**src/rtl/fetch_pkg.sv**
```systemverilog
// Shared definitions for the instruction-fetch slice: FSM state encoding and
// default reset PC / sequential step.
package fetch_pkg;

  typedef enum logic [1:0] {
    IDLE = 2'd0,
    REQ  = 2'd1,
    HOLD = 2'd2,
    DROP = 2'd3
  } fetch_state_e;

  localparam logic [31:0] RESET_PC_DEF = 32'h0000_0000;
  localparam int unsigned PC_STEP_DEF  = 4;

endpackage

```
**src/rtl/fetch_unit_if.sv**
```systemverilog
// Instruction-memory request bus and IF/ID hand-off bus of the fetch unit.
interface fetch_unit_if #(
  parameter int unsigned ADDR_W = 32,
  parameter int unsigned INST_W = 32
);
  logic              imem_req;
  logic [ADDR_W-1:0] imem_addr;
  logic              imem_ready;
  logic [INST_W-1:0] imem_rdata;
  logic              if_valid;
  logic              id_ready;
  logic [INST_W-1:0] if_instr;
  logic [ADDR_W-1:0] if_pc;

  modport fetch (
    output imem_req, imem_addr, if_valid, if_instr, if_pc,
    input  imem_ready, imem_rdata, id_ready
  );

  modport env (
    input  imem_req, imem_addr, if_valid, if_instr, if_pc,
    output imem_ready, imem_rdata, id_ready
  );
endinterface

```
**src/rtl/fetch_unit_pc_register.sv**
```systemverilog
// Program counter with load (priority) and sequential increment; the
// increment wraps modulo 2^ADDR_W.
module pc_register #(
  parameter int unsigned       ADDR_W   = 32,
  parameter logic [ADDR_W-1:0] RESET_PC = '0,
  parameter int unsigned       PC_STEP  = 4
) (
  input  logic              clock,
  input  logic              reset,
  input  logic              load,
  input  logic              inc,
  input  logic [ADDR_W-1:0] load_val,
  output logic [ADDR_W-1:0] pc,
  output logic [ADDR_W-1:0] pc_plus4
);

  logic [ADDR_W-1:0] pc_d, pc_q;

  assign pc       = pc_q;
  assign pc_plus4 = pc_q + ADDR_W'(PC_STEP);

  always_comb begin
    pc_d = pc_q;
    if (load)     pc_d = load_val;
    else if (inc) pc_d = pc_plus4;
  end

  always_ff @(posedge clock or negedge reset) begin
    if (!reset) pc_q <= RESET_PC;
    else        pc_q <= pc_d;
  end

endmodule

```
**src/rtl/fetch_unit.sv**
```systemverilog
// PC register plus instruction-fetch FSM: requests from instruction memory and
// presents {pc, instruction} to IF/ID with a valid/ready handshake.
module fetch_unit
  import fetch_pkg::*;
#(
  parameter int unsigned       ADDR_W   = 32,
  parameter int unsigned       INST_W   = 32,
  parameter logic [ADDR_W-1:0] RESET_PC = ADDR_W'(RESET_PC_DEF),
  parameter int unsigned       PC_STEP  = PC_STEP_DEF
) (
  input  logic              clock,
  input  logic              reset,
  input  logic [ADDR_W-1:0] pc_next,
  input  logic              pc_load,
  input  logic              stall,
  fetch_unit_if.fetch       bus,
  output logic [ADDR_W-1:0] pc_plus4,
  output logic              pc_misalign
);

  fetch_state_e      state_d, state_q;
  logic              req_d, req_q;
  logic [ADDR_W-1:0] addr_d, addr_q;
  logic              valid_d, valid_q;
  logic [INST_W-1:0] instr_d, instr_q;
  logic [ADDR_W-1:0] ifpc_d, ifpc_q;
  logic              misalign_d, misalign_q;
  logic              pc_inc;
  logic [ADDR_W-1:0] pc;
  logic [ADDR_W-1:0] target;

  assign target = {pc_next[ADDR_W-1:2], 2'b00};

  pc_register #(
    .ADDR_W   (ADDR_W),
    .RESET_PC (RESET_PC),
    .PC_STEP  (PC_STEP)
  ) u_pc (
    .clock    (clock),
    .reset    (reset),
    .load     (pc_load),
    .inc      (pc_inc),
    .load_val (target),
    .pc       (pc),
    .pc_plus4 (pc_plus4)
  );

  assign bus.imem_req  = req_q;
  assign bus.imem_addr = addr_q;
  assign bus.if_valid  = valid_q;
  assign bus.if_instr  = instr_q;
  assign bus.if_pc     = ifpc_q;
  assign pc_misalign   = misalign_q;

  always_comb begin
    state_d    = state_q;
    req_d      = req_q;
    addr_d     = addr_q;
    valid_d    = valid_q;
    instr_d    = instr_q;
    ifpc_d     = ifpc_q;
    misalign_d = pc_load & (pc_next[1:0] != 2'b00);
    pc_inc     = 1'b0;
    if (pc_load) valid_d = 1'b0;

    // addr_q only moves when no request is outstanding, so a raised request
    // keeps its address until imem_ready even across redirects (DROP).
    unique case (state_q)
      IDLE: begin
        if (pc_load || !stall) begin
          state_d = REQ;
          req_d   = 1'b1;
          addr_d  = pc_load ? target : pc;
        end
      end
      REQ: begin
        if (pc_load) begin
          if (bus.imem_ready) addr_d  = target;
          else                state_d = DROP;
        end else if (bus.imem_ready) begin
          instr_d = bus.imem_rdata;
          ifpc_d  = addr_q;
          valid_d = 1'b1;
          pc_inc  = 1'b1;
          req_d   = 1'b0;
          state_d = HOLD;
        end
      end
      HOLD: begin
        if (pc_load) begin
          state_d = REQ;
          req_d   = 1'b1;
          addr_d  = target;
        end else if (!stall && bus.id_ready) begin
          valid_d = 1'b0;
          state_d = REQ;
          req_d   = 1'b1;
          addr_d  = pc;
        end
      end
      DROP: begin
        if (bus.imem_ready) begin
          state_d = REQ;
          addr_d  = pc_load ? target : pc;
        end
      end
      default: state_d = IDLE;
    endcase
  end

  always_ff @(posedge clock or negedge reset) begin
    if (!reset) begin
      state_q    <= IDLE;
      req_q      <= 1'b0;
      addr_q     <= RESET_PC;
      valid_q    <= 1'b0;
      instr_q    <= '0;
      ifpc_q     <= '0;
      misalign_q <= 1'b0;
    end else begin
      state_q    <= state_d;
      req_q      <= req_d;
      addr_q     <= addr_d;
      valid_q    <= valid_d;
      instr_q    <= instr_d;
      ifpc_q     <= ifpc_d;
      misalign_q <= misalign_d;
    end
  end

endmodule
```
**src/flat_wrapper.sv**
```systemverilog
// flat-port wrapper written by rule: the top's interface ports become plain ports
module fetch_unit_flat import fetch_pkg::*;
#(
  parameter int unsigned       ADDR_W   = 32,
  parameter int unsigned       INST_W   = 32,
  parameter logic [ADDR_W-1:0] RESET_PC = ADDR_W'(RESET_PC_DEF),
  parameter int unsigned       PC_STEP  = PC_STEP_DEF
)
  (clock, reset, pc_next, pc_load, stall, pc_plus4, pc_misalign, bus_imem_req, bus_imem_addr, bus_if_valid, bus_if_instr, bus_if_pc, bus_imem_ready, bus_imem_rdata, bus_id_ready);
  fetch_unit_if #(.ADDR_W(ADDR_W), .INST_W(INST_W)) bus_i ();
  input  logic clock;
  input  logic reset;
  input  logic [ADDR_W-1:0] pc_next;
  input  logic pc_load;
  input  logic stall;
  output logic [ADDR_W-1:0] pc_plus4;
  output logic pc_misalign;
  output wire logic [$bits(bus_i.imem_req)-1:0] bus_imem_req;
  output wire logic [$bits(bus_i.imem_addr)-1:0] bus_imem_addr;
  output wire logic [$bits(bus_i.if_valid)-1:0] bus_if_valid;
  output wire logic [$bits(bus_i.if_instr)-1:0] bus_if_instr;
  output wire logic [$bits(bus_i.if_pc)-1:0] bus_if_pc;
  input wire logic [$bits(bus_i.imem_ready)-1:0] bus_imem_ready;
  input wire logic [$bits(bus_i.imem_rdata)-1:0] bus_imem_rdata;
  input wire logic [$bits(bus_i.id_ready)-1:0] bus_id_ready;
  assign bus_imem_req = bus_i.imem_req;
  assign bus_imem_addr = bus_i.imem_addr;
  assign bus_if_valid = bus_i.if_valid;
  assign bus_if_instr = bus_i.if_instr;
  assign bus_if_pc = bus_i.if_pc;
  assign bus_i.imem_ready = bus_imem_ready;
  assign bus_i.imem_rdata = bus_imem_rdata;
  assign bus_i.id_ready = bus_id_ready;
  fetch_unit #(.ADDR_W(ADDR_W), .INST_W(INST_W), .RESET_PC(RESET_PC), .PC_STEP(PC_STEP)) u_core (.clock(clock), .reset(reset), .pc_next(pc_next), .pc_load(pc_load), .stall(stall), .bus(bus_i), .pc_plus4(pc_plus4), .pc_misalign(pc_misalign));
endmodule
```
**config.mk**
```make
export PLATFORM = ihp-sg13g2
export DESIGN_NAME = fetch_unit_flat
export DESIGN_NICKNAME = d
export VERILOG_FILES = /design/src/rtl/fetch_pkg.sv /design/src/rtl/fetch_unit_if.sv /design/src/rtl/fetch_unit_pc_register.sv /design/src/rtl/fetch_unit.sv /design/src/flat_wrapper.sv
export SDC_FILE = /design/constraint.sdc
export NUM_CORES = 1
export LEC_CHECK = 0
export ABC_AREA = 1
export CAP_MARGIN = 25
export CORE_AREA = 22 22 182 138
export DETAILED_ROUTE_END_ITERATION = 16
export DIE_AREA = 0 0 204 160
export DONT_BUFFER_PORTS = 1
export PLACE_DENSITY = 0.84
export SYNTH_ARGS = -nofsm -noshare
export SYNTH_HDL_FRONTEND = slang
export SYNTH_HIERARCHICAL = 1
export SYNTH_SLANG_ARGS = --single-unit
```
**constraint.sdc**
```tcl
create_clock -name clock -period 3.9 [get_ports clock]
set_input_delay 0.78 -clock clock [delete_from_list [all_inputs] [get_ports clock]]
set_output_delay 0.78 -clock clock [all_outputs]
set_load 0.005 [all_outputs]
```
; ---- Word level (Yosys, flattened, before mapping)
; Index checks and enable logic that the tools add are counted.
[classes]
n_eq_ne = 11
n_mux = 33
bitwise_logic = 2
n_reduce_logical = 11
n_addsub = 1
[ops]
columns = op, count
row1 = 32-bit two-way mux, 9
row2 = 32-bit one-hot mux with 4 select lines, 1
row3 = "32-bit by 3-bit adder with 32-bit output, second input constant", 1
row4 = 5-bit AND reduction, 3
row5 = 2-bit two-way mux, 7
row6 = 1-bit two-way mux, 13
row7 = "2-bit != test, second input constant", 4
row8 = 2-bit one-hot mux with 4 select lines, 1
row9 = "3-bit != test, second input constant", 2
row10 = "2-bit equality test, second input constant", 2
row11 = 2-bit nonzero test, 2
row12 = "3-bit by 2-bit != test with 1-bit output, second input constant", 1
row13 = 1-bit one-hot mux with 3 select lines, 1
row14 = 3-bit AND reduction, 1
row15 = 3-bit nonzero test, 1
row16 = "2-bit by 1-bit equality test with 1-bit output, second input constant", 1
row17 = 2-bit logical NOT, 1
row18 = "2-bit by 1-bit != test with 1-bit output, second input constant", 1
row19 = 1-bit one-hot mux with 2 select lines, 1
row20 = 1-bit AND, 1
row21 = 1-bit logical AND, 1
row22 = 1-bit logical NOT, 1
row23 = 1-bit logical OR, 1
row24 = 1-bit inverter, 1
[word_totals]
word_cells = 66
regBits = 133
output_inout_bits = 131

; ---- Depth between registers and ports, before layout
; Gate-level depths: netlist (run 1).
[logic_depth]
depth_word = 5
ltp_mapped = 16
ltp_nobuf = 16

; ---- By module
; The synthesis (run 1) kept the hierarchy.
[modules_own_cells]
columns = mod, instances, cells_each, area_each_um2, seq_area_each_um2
row1 = fetch_unit, 1, 417, 8153.9, 4947.9
row2 = pc_register, 1, 228, 3322.9, 1567.6

; ---- Worst setup path before layout (run 1)
; Ideal clock, no wire load.
[synth_timing]
path_type = register to output
start = register u_core.u_pc.pc_q[2] (netlist: u_core/u_pc/pc[2])
end = output port pc_plus4[31]
path_stages_with_launch = 14
t_arrival_ns = 2.136
setup_slack_ns = 0.984
required_ns = 3.120
cell_sequence = dfrbpq_1 > nand2_2 > nor3_2 > nand4_1 > nor3_2 > nand4_1 > nor3_2 > nand4_1 > nor3_2 > nand4_1 > nor3_2 > nand3_1 > nand2b_2 > and2_1
[synth_via]
elab_chain_len = 1
[synth_lines]
columns = item, line
row1 = start: declaration, fetch_unit_pc_register.sv:17  ; logic [ADDR_W-1:0] pc_d, pc_q;
row2 = start signal: assignment, fetch_unit_pc_register.sv:30  ; else pc_q <= pc_d;
row3 = 32-bit by 3-bit adder with 32-bit output, fetch_unit_pc_register.sv:20  ; assign pc_plus4 = pc_q + ADDR_W'(PC_STEP);
row4 = end: declaration, flat_wrapper.sv:16  ; output logic [ADDR_W-1:0] pc_plus4;
; Every way passes these cells.

; ---- Worst setup path in the final report (run 1)
; Ends and elaborated chain as after synthesis.

==> impl_metrics.env, run 1 <==
export IMPL_clk_path_buf_depth=3
export IMPL_fanout_violations=1
export IMPL_wl_metal2_um=13470
export IMPL_slew_headroom=0.8477
export IMPL_finalMaxSlewViolations=0
export IMPL_timing_rr_start="u_core/u_pc/pc[2]"
export IMPL_fmax_ghz=0.2654
export IMPL_clockPowerShare=0.344
export IMPL_critPathMaxStageDelay_ns=0.26
export IMPL_dr_pass1_iters=5
export IMPL_worst_path_max_delay_cell="nor3_2"
export IMPL_hold_depth=1
export IMPL_cts_sinks=133
export IMPL_grt_pass1_vias=4918
export IMPL_netlist_area_um2=11480
export IMPL_ys_warn_count=5
export IMPL_antenna_found_initial=0
export IMPL_whs_ns=0.3301
export IMPL_wl_um=26270
export IMPL_postSynthAreaPerCell_um2=17.80
export IMPL_overflow=0
export IMPL_status="complete, but fails checks"
export IMPL_portBuffers=0
export IMPL_worstPathBufferInverterCount=3
export IMPL_violations="fanout limit"
export IMPL_drcViolationCount=0
export IMPL_drv_cap=0
export IMPL_antennaDiodeCount=0
export IMPL_min_period_over_period=0.9663
export IMPL_final_instance_count_excl_fill=715
export IMPL_cts_made_buffers=49
export IMPL_synth_seq_cells=133
export IMPL_drive_above_1_share=0.08951
export IMPL_globalplace_congestion=0.5861
export IMPL_path_clk_slew_ns=0.03
export IMPL_leakagePower_uw=0.4276
export IMPL_vias=4976
export IMPL_ir_worst_vdd_v=0.003783
export IMPL_path_class="reg2out"
export IMPL_cts_tree="done"
export IMPL_place_area_um2=11460
export IMPL_tap_cells=0
export IMPL_cp_required_ns=3.12
export IMPL_crit_arrival_ns=2.99
export IMPL_r2r_cells=17
export IMPL_nets=782
export IMPL_setup_viol=0
export IMPL_core_rowCount=30
export IMPL_clock_skew_ns=0.004486
export IMPL_synthCells=645
export IMPL_layout_setup_ws_ns=0.1314
export IMPL_drt_wirelength_per_cell_um=36.74
export IMPL_fin_area_um2=13050
export IMPL_wl_metal3_um=11390
export IMPL_seqPwrFrac=0.551
export IMPL_antenna_left=0
export IMPL_post_place_ws_ns=0.4249
export IMPL_yosys_area_top_type="dfrbpq_1"
export IMPL_path_common_cell="nor3_2"
export IMPL_sw_frac_of_total=0.2125
export IMPL_start_util=0.6332
export IMPL_crit_chain="nand2_2, nor3_2, nand4_1, buf_2, nor3_2, nand4_1, buf_2, nor3_2, nand4_1, buf_2, nor3_2, nand4_1, nor3_2, nand3_1, nand2b_2, and2_1"
export IMPL_p_int_uw=3928
export IMPL_hold_viol=0
export IMPL_htreeDepth=5
export IMPL_clk_latency_ns=0.36
export IMPL_core_um2=18130
export IMPL_ys_types=29
export IMPL_io_pin_count=201
export IMPL_yosysTopAreaCellShare=0.5677
export IMPL_grt_pass1_wl_um=38240
export IMPL_postCtsResizedCells=0
export IMPL_wl_metal4_um=1403
export IMPL_rrSetupSlack_ns=1.15
export IMPL_powerDensity_nw_per_um2=382.2
export IMPL_min_to="u_core/bus.if_instr[18]"
export IMPL_via_per_inst=6.959
export IMPL_clock_root_buffer="buf_8"
export IMPL_finalPower_uw=4988
export IMPL_p_comb_frac=0.104
export IMPL_crit_path_end_kind="output port"
export IMPL_critPathMaxFanout=6
export IMPL_path_delay_family="simple AND/OR/NAND/NOR gates"
export IMPL_p_sw_uw=1060
export IMPL_grt_usage=0.1046
export IMPL_hold_class="reg2reg"
export IMPL_dp_cells=653
export IMPL_die_w_um=204
export IMPL_synthTopCellsByArea="dfrbpq_1 57%, mux2_1 10%, nand2_1 9.3%, nand3_1 5.5%, inv_1 2.8%"
export IMPL_drtIter0Drc=396
export IMPL_n_fill_cell=739
export IMPL_die_h_um=160
export IMPL_seq_area_frac_synth=0.5677
export IMPL_fin_crit_ns=3.769
export IMPL_grt_max_degree=134
export IMPL_timing_rr_end="u_core/u_pc/pc[31]"
export IMPL_dp_hpwl_um=19610
export IMPL_die_area_um2=32640
export IMPL_hold_start="u_core/bus.if_instr[18]"
export IMPL_area_growth_pct=13.71
export IMPL_cp_start_kind="flip-flop"
export IMPL_worst_pin_slew_ns=0.3819
## power groups by stage
stage	Sequential, uW	Clock (uW)	Combinational [uW]
floorplan	2620	0	419
global placement	2760	0	477
detailed placement	2780	0	507
CTS	2770	1720	518
global route	2810	1790	575
finish	2750	1720	520
## flip-flops by register name, summed over array words and instances (netlist names)
name                  flops
u_core/bus.if_instr      32
u_core/state_q            2
u_core/u_pc/pc           32
u_core/bus.if_valid       1
u_core/bus.imem_addr     32
u_core/pc_misalign        1
u_core/bus.if_pc         32
u_core/bus.imem_req       1
## cell usage in the layout (no fill, tap or decap)
master / n
nand2b_1: 2
nor2_2: 2
a21oi_2: 1
xor2_1: 4
nor3_1: 1
nor3_2: 5
mux2_1: 66
nand2b_2: 1
buf_16: 16
nor2_1: 16
xnor2_1: 15
tielo: 2
nand2_1: 147
a21oi_1: 5
nand2_2: 1
buf_2: 3
buf_8: 33
and2_1: 5
nand3_1: 69
a22oi_1: 29
o21ai_1: 32
inv_2: 1
nand4_1: 6
buf_1: 50
inv_1: 65
dfrbpq_1: 133
and3_1: 1
nor2b_1: 3
inv_4: 1
## cells in the mapped netlist
cell,n
a21oi_1,5
a21oi_2,1
a22oi_1,29
and2_1,5
and3_1,1
buf_1,23
buf_2,7
buf_4,7
buf_8,1
dfrbpq_1,133
inv_1,60
inv_2,1
inv_4,1
mux2_1,66
nand2_1,147
nand2_2,1
nand2b_1,2
nand2b_2,1
nand3_1,69
nand4_1,6
nor2_1,16
nor2_2,2
nor2b_1,3
nor3_1,1
nor3_2,5
o21ai_1,32
tielo,1
xnor2_1,15
xor2_1,4
## per-stage QoR
step / utilization / setup TNS (ns)
finish: 0.7200 / 0
global route: 0.7200 / -0.1493
CTS: 0.7165 / 0
detailed placement: 0.6320 / 0
global placement: 0.6320 / 0
floorplan: - / 0
## per-layer routing
| layer | track usage | up-vias | part of all wire |
|---|---|---|---|
| Metal1 | - | 2381 | - |
| Metal2 | 0.2604 | 2391 | 0.51 |
| Metal3 | 0.1589 | 200 | 0.43 |
| Metal4 | 0.01194 | 4 | 0.053 |
| Metal5 | 0 | - | 0.00030 |
## final cells by class
class | instances | area, um^2 | area share
sequential | 133 | 6516 | 0.4992
multi-input combinational | 411 | 4255 | 0.3260
clock buffer | 49 | 1504 | 0.1153
timing repair buffer | 53 | 390.1 | 0.02989
inverter | 62 | 344.7 | 0.02641
clock inverter | 5 | 27.22 | 0.002085
tie | 2 | 14.52 | 0.001112
## kinds of logic (layout without fill, tap and decap cells)
group	count (synthesis)	in the layout	synth area share
simple gates	259	259	0.1843
mux	66	66	0.1043
flops	133	133	0.5677
xor+xnor	19	19	0.02403
buf+inv	100	169	0.06102
compound gates	67	67	0.05792
other cells	1	2	0.0006324
## worst max path at each step
stage,from,to,depth (start not counted)
floorplan,u_core/u_pc/pc[2],pc_plus4[31],13
global placement,u_core/u_pc/pc[2],pc_plus4[31],13
detailed placement,u_core/u_pc/pc[2],pc_plus4[31],13
CTS,u_core/u_pc/pc[2],pc_plus4[31],13
global route,u_core/u_pc/pc[2],pc_plus4[31],16
finish,u_core/u_pc/pc[2],pc_plus4[31],16
## what timing repair did
item | CTS | global route
setup buffers | 0 | 8
setup endpoints to repair | 0 | 6
hold buffers | 0 | 0
Note: power is estimated with default switching activity, not from simulation.
==> inputs of run 2 (changes only) <==
- CORE_AREA: 22 22 182 138 -> 22 22 178 135
- DIE_AREA: 0 0 204 160 -> 0 0 200 157
- SLEW_MARGIN: not set -> 25
- SYNTH_HIERARCHICAL: 1 -> not set
==> impl_metrics.env, run 2 <==
export IMPL_wl_metal3_um=10280
export IMPL_setup_viol=0
export IMPL_path_common_cell="nor3_2"
export IMPL_drcViolationCount=0
export IMPL_dr_pass1_iters=4
export IMPL_io_pin_count=201
export IMPL_drive_above_1_share=0.08501
export IMPL_final_instance_count_excl_fill=694
export IMPL_post_place_ws_ns=1.009
export IMPL_powerDensity_nw_per_um2=419.1
export IMPL_antenna_found_initial=0
export IMPL_synth_compound_area_frac=0.1318
export IMPL_layout_common_cells="129 x dfrbpq_1, 114 x o21ai_1, 110 x nand2_1"
export IMPL_synth_xor_area_frac=0.02401
export IMPL_core_um2=17050
export IMPL_wl_metal2_um=12930
export IMPL_violations="fanout limit"
export IMPL_utilization=0.7272
export IMPL_finalPower_uw=5196
export IMPL_cp_start_kind="flip-flop"
export IMPL_largest_reg_flops=32
export IMPL_worst_path_max_delay_cell="nand4_1"
export IMPL_vias=4671
export IMPL_start_util=0.6384
export IMPL_rrSetupSlack_ns=1.53
export IMPL_overflow=0
export IMPL_postCtsResizedCells=0
export IMPL_dp_hpwl_um=18180
export IMPL_htreeDepth=5
export IMPL_yosysTopAreaCellShare=0.5807
export IMPL_wl_metal4_um=884
export IMPL_die_h_um=157
export IMPL_postSynthAreaPerCell_um2=16.95
export IMPL_n_fill_cell=732
export IMPL_critPathMaxFanout=5
export IMPL_crit_arrival_ns=2.54
export IMPL_finalMaxSlewViolations=0
export IMPL_fin_crit_ns=3.325
export IMPL_min_period_over_period=0.8525
export IMPL_cts_sinks=129
export IMPL_grt_max_degree=130
export IMPL_slew_headroom=0.8510
export IMPL_hold_buffers=0
export IMPL_cts_made_buffers=49
export IMPL_tap_cells=0
export IMPL_portBuffers=0
export IMPL_tns_ns=0
export IMPL_synthTopCellsByArea="dfrbpq_1 58%, o21ai_1 9.5%, nand2_1 7.3%, mux2_1 6.0%, inv_1 4.4%"
export IMPL_clk_latency_ns=0.37
export IMPL_multi_input_area_um2=3769
export IMPL_netlist_area_um2=10880
export IMPL_synth_ff_type="dfrbpq_1"
export IMPL_synth_comb_area_leader="compound AO/OA/AOI/OAI gates"
export IMPL_ys_types=27
export IMPL_drtIter0Drc=274
export IMPL_globalplace_congestion=0.5430
export IMPL_synth_common_cells="129 x dfrbpq_1, 114 x o21ai_1, 110 x nand2_1, 87 x inv_1, 38 x buf_1"
export IMPL_postCtsSetupRepairBufs=0
export IMPL_antenna_left=0
export IMPL_register_area_um2=6320
export IMPL_grt_pass1_vias=4624
export IMPL_path_clk_slew_ns=0.02
export IMPL_final_common_cell="dfrbpq_1"
export IMPL_critPathMaxStageDelay_ns=0.33
export IMPL_drv_cap=0
export IMPL_fanout_violations=1
export IMPL_grt_usage=0.1012
export IMPL_area_growth_pct=13.92
export IMPL_hold_viol=0
export IMPL_die_area_um2=31400
export IMPL_die_w_um=200
export IMPL_hold_class="reg2reg"
export IMPL_cts_tree="done"
export IMPL_path_delay_family="simple AND/OR/NAND/NOR gates"
export IMPL_synthCells=642
export IMPL_worstPathBufferInverterCount=0
export IMPL_drt_wirelength_per_cell_um=34.71
export IMPL_dp_cells=644
export IMPL_leakagePower_uw=0.3895
export IMPL_layout_setup_ws_ns=0.5753
export IMPL_synthMuxAreaShare=0.06003
export IMPL_clock_root_buffer="buf_8"
export IMPL_clock_skew_ns=0.01303
export IMPL_antennaDiodeCount=0
export IMPL_synth_seq_cells=129
export IMPL_grt_pass1_wl_um=35270
export IMPL_wl_um=24090
export IMPL_rsz0062_at_grt="false"
export IMPL_via_per_inst=6.731
export IMPL_nets=765
export IMPL_cp_required_ns=3.12
export IMPL_synth_simple_area_share=0.1304
export IMPL_ir_worst_vdd_v=0.01609
export IMPL_ys_warn_count=1
export IMPL_synth_most_common_cell="dfrbpq_1"
export IMPL_status="complete, but fails checks"
export IMPL_worst_pin_slew_ns=0.3735
export IMPL_yosys_area_top_type="dfrbpq_1"
export IMPL_core_rowCount=29
export IMPL_crit_path_end_kind="output port"
export IMPL_seq_area_frac_synth=0.5807
export IMPL_clk_path_buf_depth=3
export IMPL_crit_chain="nand2_2, nor3_2, nand4_1, nor3_2, nand3_1, nor3_2, nand3_1, nor3_2, nand3b_1, and2_1"
export IMPL_fmax_ghz=0.3008
export IMPL_path_class="reg2out"
==> run 2: cell types whose count changed after synthesis, moves of 6 or more <==
cell	delta
buf_1	+15
mux2_1	-30
nor2_1	+9
nand3_1	-57
inv_1	+27
o21ai_1	+82
buf_2	-6
buf_4	-6
nand2_1	-37
==> run 2: worst paths after layout <==
kind	depth (start not counted)	to	startpoint
max in group asynchronous	0	u_core.bus.if_instr[31]	reset
max reg2reg	12	u_core.u_pc.pc[31]	u_core.u_pc.pc[3]
max	10	pc_plus4[28]	u_core.u_pc.pc[3]
min	2	u_core.bus.if_pc[14]	u_core.bus.if_pc[14]
min reg2reg	2	u_core.bus.if_pc[14]	u_core.bus.if_pc[14]
min in group asynchronous	0	u_core.state_q[1]	reset
==> run 2: cell type report <==
| class | instances | area share |
|---|---|---|
| Sequential cell | 129 | 0.5097 |
| Tie cell | 2 | 0.001171 |
| Clock buffer | 49 | 0.1213 |
| Clock inverter | 1 | 0.0004390 |
| Timing Repair Buffer | 41 | 0.02400 |
| Inverter | 89 | 0.03937 |
| Multi-Input combinational cell | 383 | 0.3040 |
==> run 2: worst register-to-register path, stage delays in order (launching register included) <==
cell and delay [ns]:
dfrbpq_1 0.22, nand2_2 0.10, nor3_2 0.14, nand4_1 0.33, nor3_2 0.21, nand3_1 0.28
nor3_2 0.15, nand3_1 0.22, nor2_1 0.13, nand3_1 0.16, xnor2_1 0.19, nand2_1 0.08
nand2_1 0.04
==> run 2: per-layer routing <==
| layer | vias up | GRT usage | part of all wire |
|---|---|---|---|
| Metal2 | 2224 | 0.2599 | 0.54 |
| Metal4 | 0 | 0.003483 | 0.037 |
| Metal5 | - | 0 | 0 |
| Metal1 | 2302 | - | - |
| Metal3 | 145 | 0.1544 | 0.43 |
==> run 2: logic make-up after synthesis <==
logic type	Yosys count
and+or+nand+nor	178
AOI/OAI and AO/OA	151
DFF	129
buffers and inverters	129
muxes	36
xor gates and xnor gates	18
other	1
==> run 2: per-stage QoR <==
step                      area (um^2)  hold WS [ns]
after detailed placement        10890        0.3061
final                           12400        0.3051
after CTS                       12400        0.3135
after global routing            12400        0.3276
after global placement          10890        0.3004
after floorplan                 10890        0.2759
==> run 2: where the power goes <==
group / switching (uW) / internal, uW
combinational: 400 / 282
sequential: 305 / 2510
clock: 486 / 1210
==> inputs of run 3 (changes only) <==
- CORE_AREA: 22 22 178 135 -> 22 22 190 143
- DIE_AREA: 0 0 200 157 -> 0 0 212 165
- PLACE_DENSITY: 0.84 -> 0.77
- RECOVER_POWER: not set -> 100
- clock period: 3.9 -> 2.9 ns (I/O delays scaled with it)
==> impl_metrics.env, run 3 (same netlist as run 2, synthesis figures left out) <==
export IMPL_status="complete, but fails checks"
export IMPL_violations="fanout limit"
export IMPL_start_util=0.5544
export IMPL_rsz0062_at_grt="false"
export IMPL_fanout_violations=1
export IMPL_globalplace_congestion=0.5865
export IMPL_wl_metal4_um=506
export IMPL_path_clk_slew_ns=0.02
export IMPL_layout_common_cells="129 x dfrbpq_1, 114 x o21ai_1, 110 x nand2_1"
export IMPL_grt_pass1_wl_um=35110
export IMPL_cts_sinks=129
export IMPL_clk_latency_ns=0.36
export IMPL_path_delay_family="simple AND/OR/NAND/NOR gates"
export IMPL_die_area_um2=34980
export IMPL_worstPathBufferInverterCount=4
export IMPL_fin_area_um2=12540
export IMPL_via_per_inst=6.590
export IMPL_drcViolationCount=0
export IMPL_drt_wirelength_per_cell_um=33.98
export IMPL_hold_viol=0
export IMPL_die_w_um=212
export IMPL_antenna_found_initial=0
export IMPL_fmax_ghz=0.3667
export IMPL_clk_path_buf_depth=3
export IMPL_grt_max_degree=130
export IMPL_tns_ns=0
export IMPL_slew_headroom=0.8497
export IMPL_ir_worst_vdd_v=0.007645
export IMPL_cp_required_ns=2.32
export IMPL_setup_viol=0
export IMPL_cts_made_buffers=49
export IMPL_htreeDepth=5
export IMPL_cp_start_kind="flip-flop"
export IMPL_critPathMaxFanout=4
export IMPL_crit_arrival_ns=2.15
export IMPL_fin_crit_ns=2.727
export IMPL_clock_root_buffer="buf_8"
export IMPL_cts_tree="done"
export IMPL_powerDensity_nw_per_um2=555.0
export IMPL_critPathMaxStageDelay_ns=0.22
export IMPL_antenna_left=0
export IMPL_crit_path_end_kind="output port"
export IMPL_drtIter0Drc=259
export IMPL_final_common_cell="dfrbpq_1"
export IMPL_largest_reg_flops=32
export IMPL_core_rowCount=31
export IMPL_path_class="reg2out"
export IMPL_drv_cap=0
export IMPL_core_um2=19630
export IMPL_finalMaxSlewViolations=0
export IMPL_dr_pass1_iters=4
export IMPL_wl_metal3_um=10630
export IMPL_crit_chain="nand2_2, nor3_2, nand4_1, nor3_2, nand3_1, buf_4, nor3_2, nand3_1, buf_4, nor3_2, buf_1, nand2b_1, nand2_1, inv_1"
export IMPL_place_area_um2=10900
export IMPL_min_period_over_period=0.9403
export IMPL_wl_metal2_um=12950
export IMPL_leakagePower_uw=0.5409
export IMPL_drive_above_1_share=0.09027
export IMPL_path_common_cell="nor3_2"
export IMPL_hold_class="reg2reg"
export IMPL_grt_usage=0.09022
export IMPL_area_growth_pct=15.22
export IMPL_die_h_um=165
export IMPL_vias=4672
export IMPL_wl_um=24090
export IMPL_tap_cells=0
export IMPL_nets=780
export IMPL_antennaDiodeCount=0
export IMPL_worst_path_max_delay_cell="dfrbpq_1"
export IMPL_dp_hpwl_um=18760
export IMPL_portBuffers=0
export IMPL_worst_pin_slew_ns=0.3769
export IMPL_io_pin_count=201
export IMPL_clock_skew_ns=0.006544
export IMPL_hold_buffers=0
export IMPL_grt_pass1_vias=4731
export IMPL_overflow=0
[run 3: layout make-up]
| type | instances | area [um^2] |
|---|---|---|
| inverters | 89 | 488.1 |
| flip-flops and latches | 129 | 6320 |
| fillers | 919 | 7091 |
| tie cells | 2 | 14.52 |
| repair buffers | 56 | 420.9 |
| clock inverters | 1 | 5.443 |
| clock buffers | 49 | 1504 |
| multi-input cells | 383 | 3787 |
[run 3: through the flow]
step	hold WS, ns	cells	worst slack (ns)	utilization	total power (uW)
CTS	0.3131	696	0.03185	0.6324	6993
finish	0.3082	709	0.1731	0.6388	6959
floorplan	0.2759	643	0.7434	-	4312
global route	0.3092	709	0.03230	0.6388	7261
detailed placement	0.3059	645	0.3174	0.5551	4724
global placement	0.3002	645	0.4024	0.5551	4663
[run 3: worst paths after layout]
kind                                       from                       to  slack, ns  cells past startpoint
max                           u_core.u_pc.pc[3]             pc_plus4[26]       0.17                     14
min in group asynchronous                 reset   u_core.bus.if_instr[8]       0.34                      0
min                        u_core.bus.if_pc[15]     u_core.bus.if_pc[15]       0.31                      2
max in group asynchronous                 reset  u_core.bus.if_instr[14]       2.43                      0
min reg2reg                u_core.bus.if_pc[15]     u_core.bus.if_pc[15]       0.31                      2
max reg2reg                   u_core.u_pc.pc[3]       u_core.u_pc.pc[25]       0.87                     16
[run 3: repair_timing]
item	in CTS	in global routing
setup buffers	1	13
pin swaps	1	11
gates resized for setup	0	4
setup endpoints to repair	5	6
[run 3: metal layers]
metal / GRT usage / vias to the layer above / part of all wire
Metal1: - / 2334 / -
Metal2: 0.2264 / 2236 / 0.54
Metal3: 0.1439 / 102 / 0.44
Metal4: 0.001052 / 0 / 0.021
Metal5: 0 / - / 0
[run 3: power breakdown]
| group | internal (uW) | switching [uW] |
|---|---|---|
| logic | 381 | 531 |
| clock network | 1630 | 631 |
| registers | 3370 | 411 |
[run 3: worst reg2reg max path, delay by kind of cell, from the launching register on]
family | cells | stage delay, ns
simple gates | 10 | 1.20
buf+inv | 5 | 0.40
flops | 1 | 0.22
compound gates | 1 | 0.09
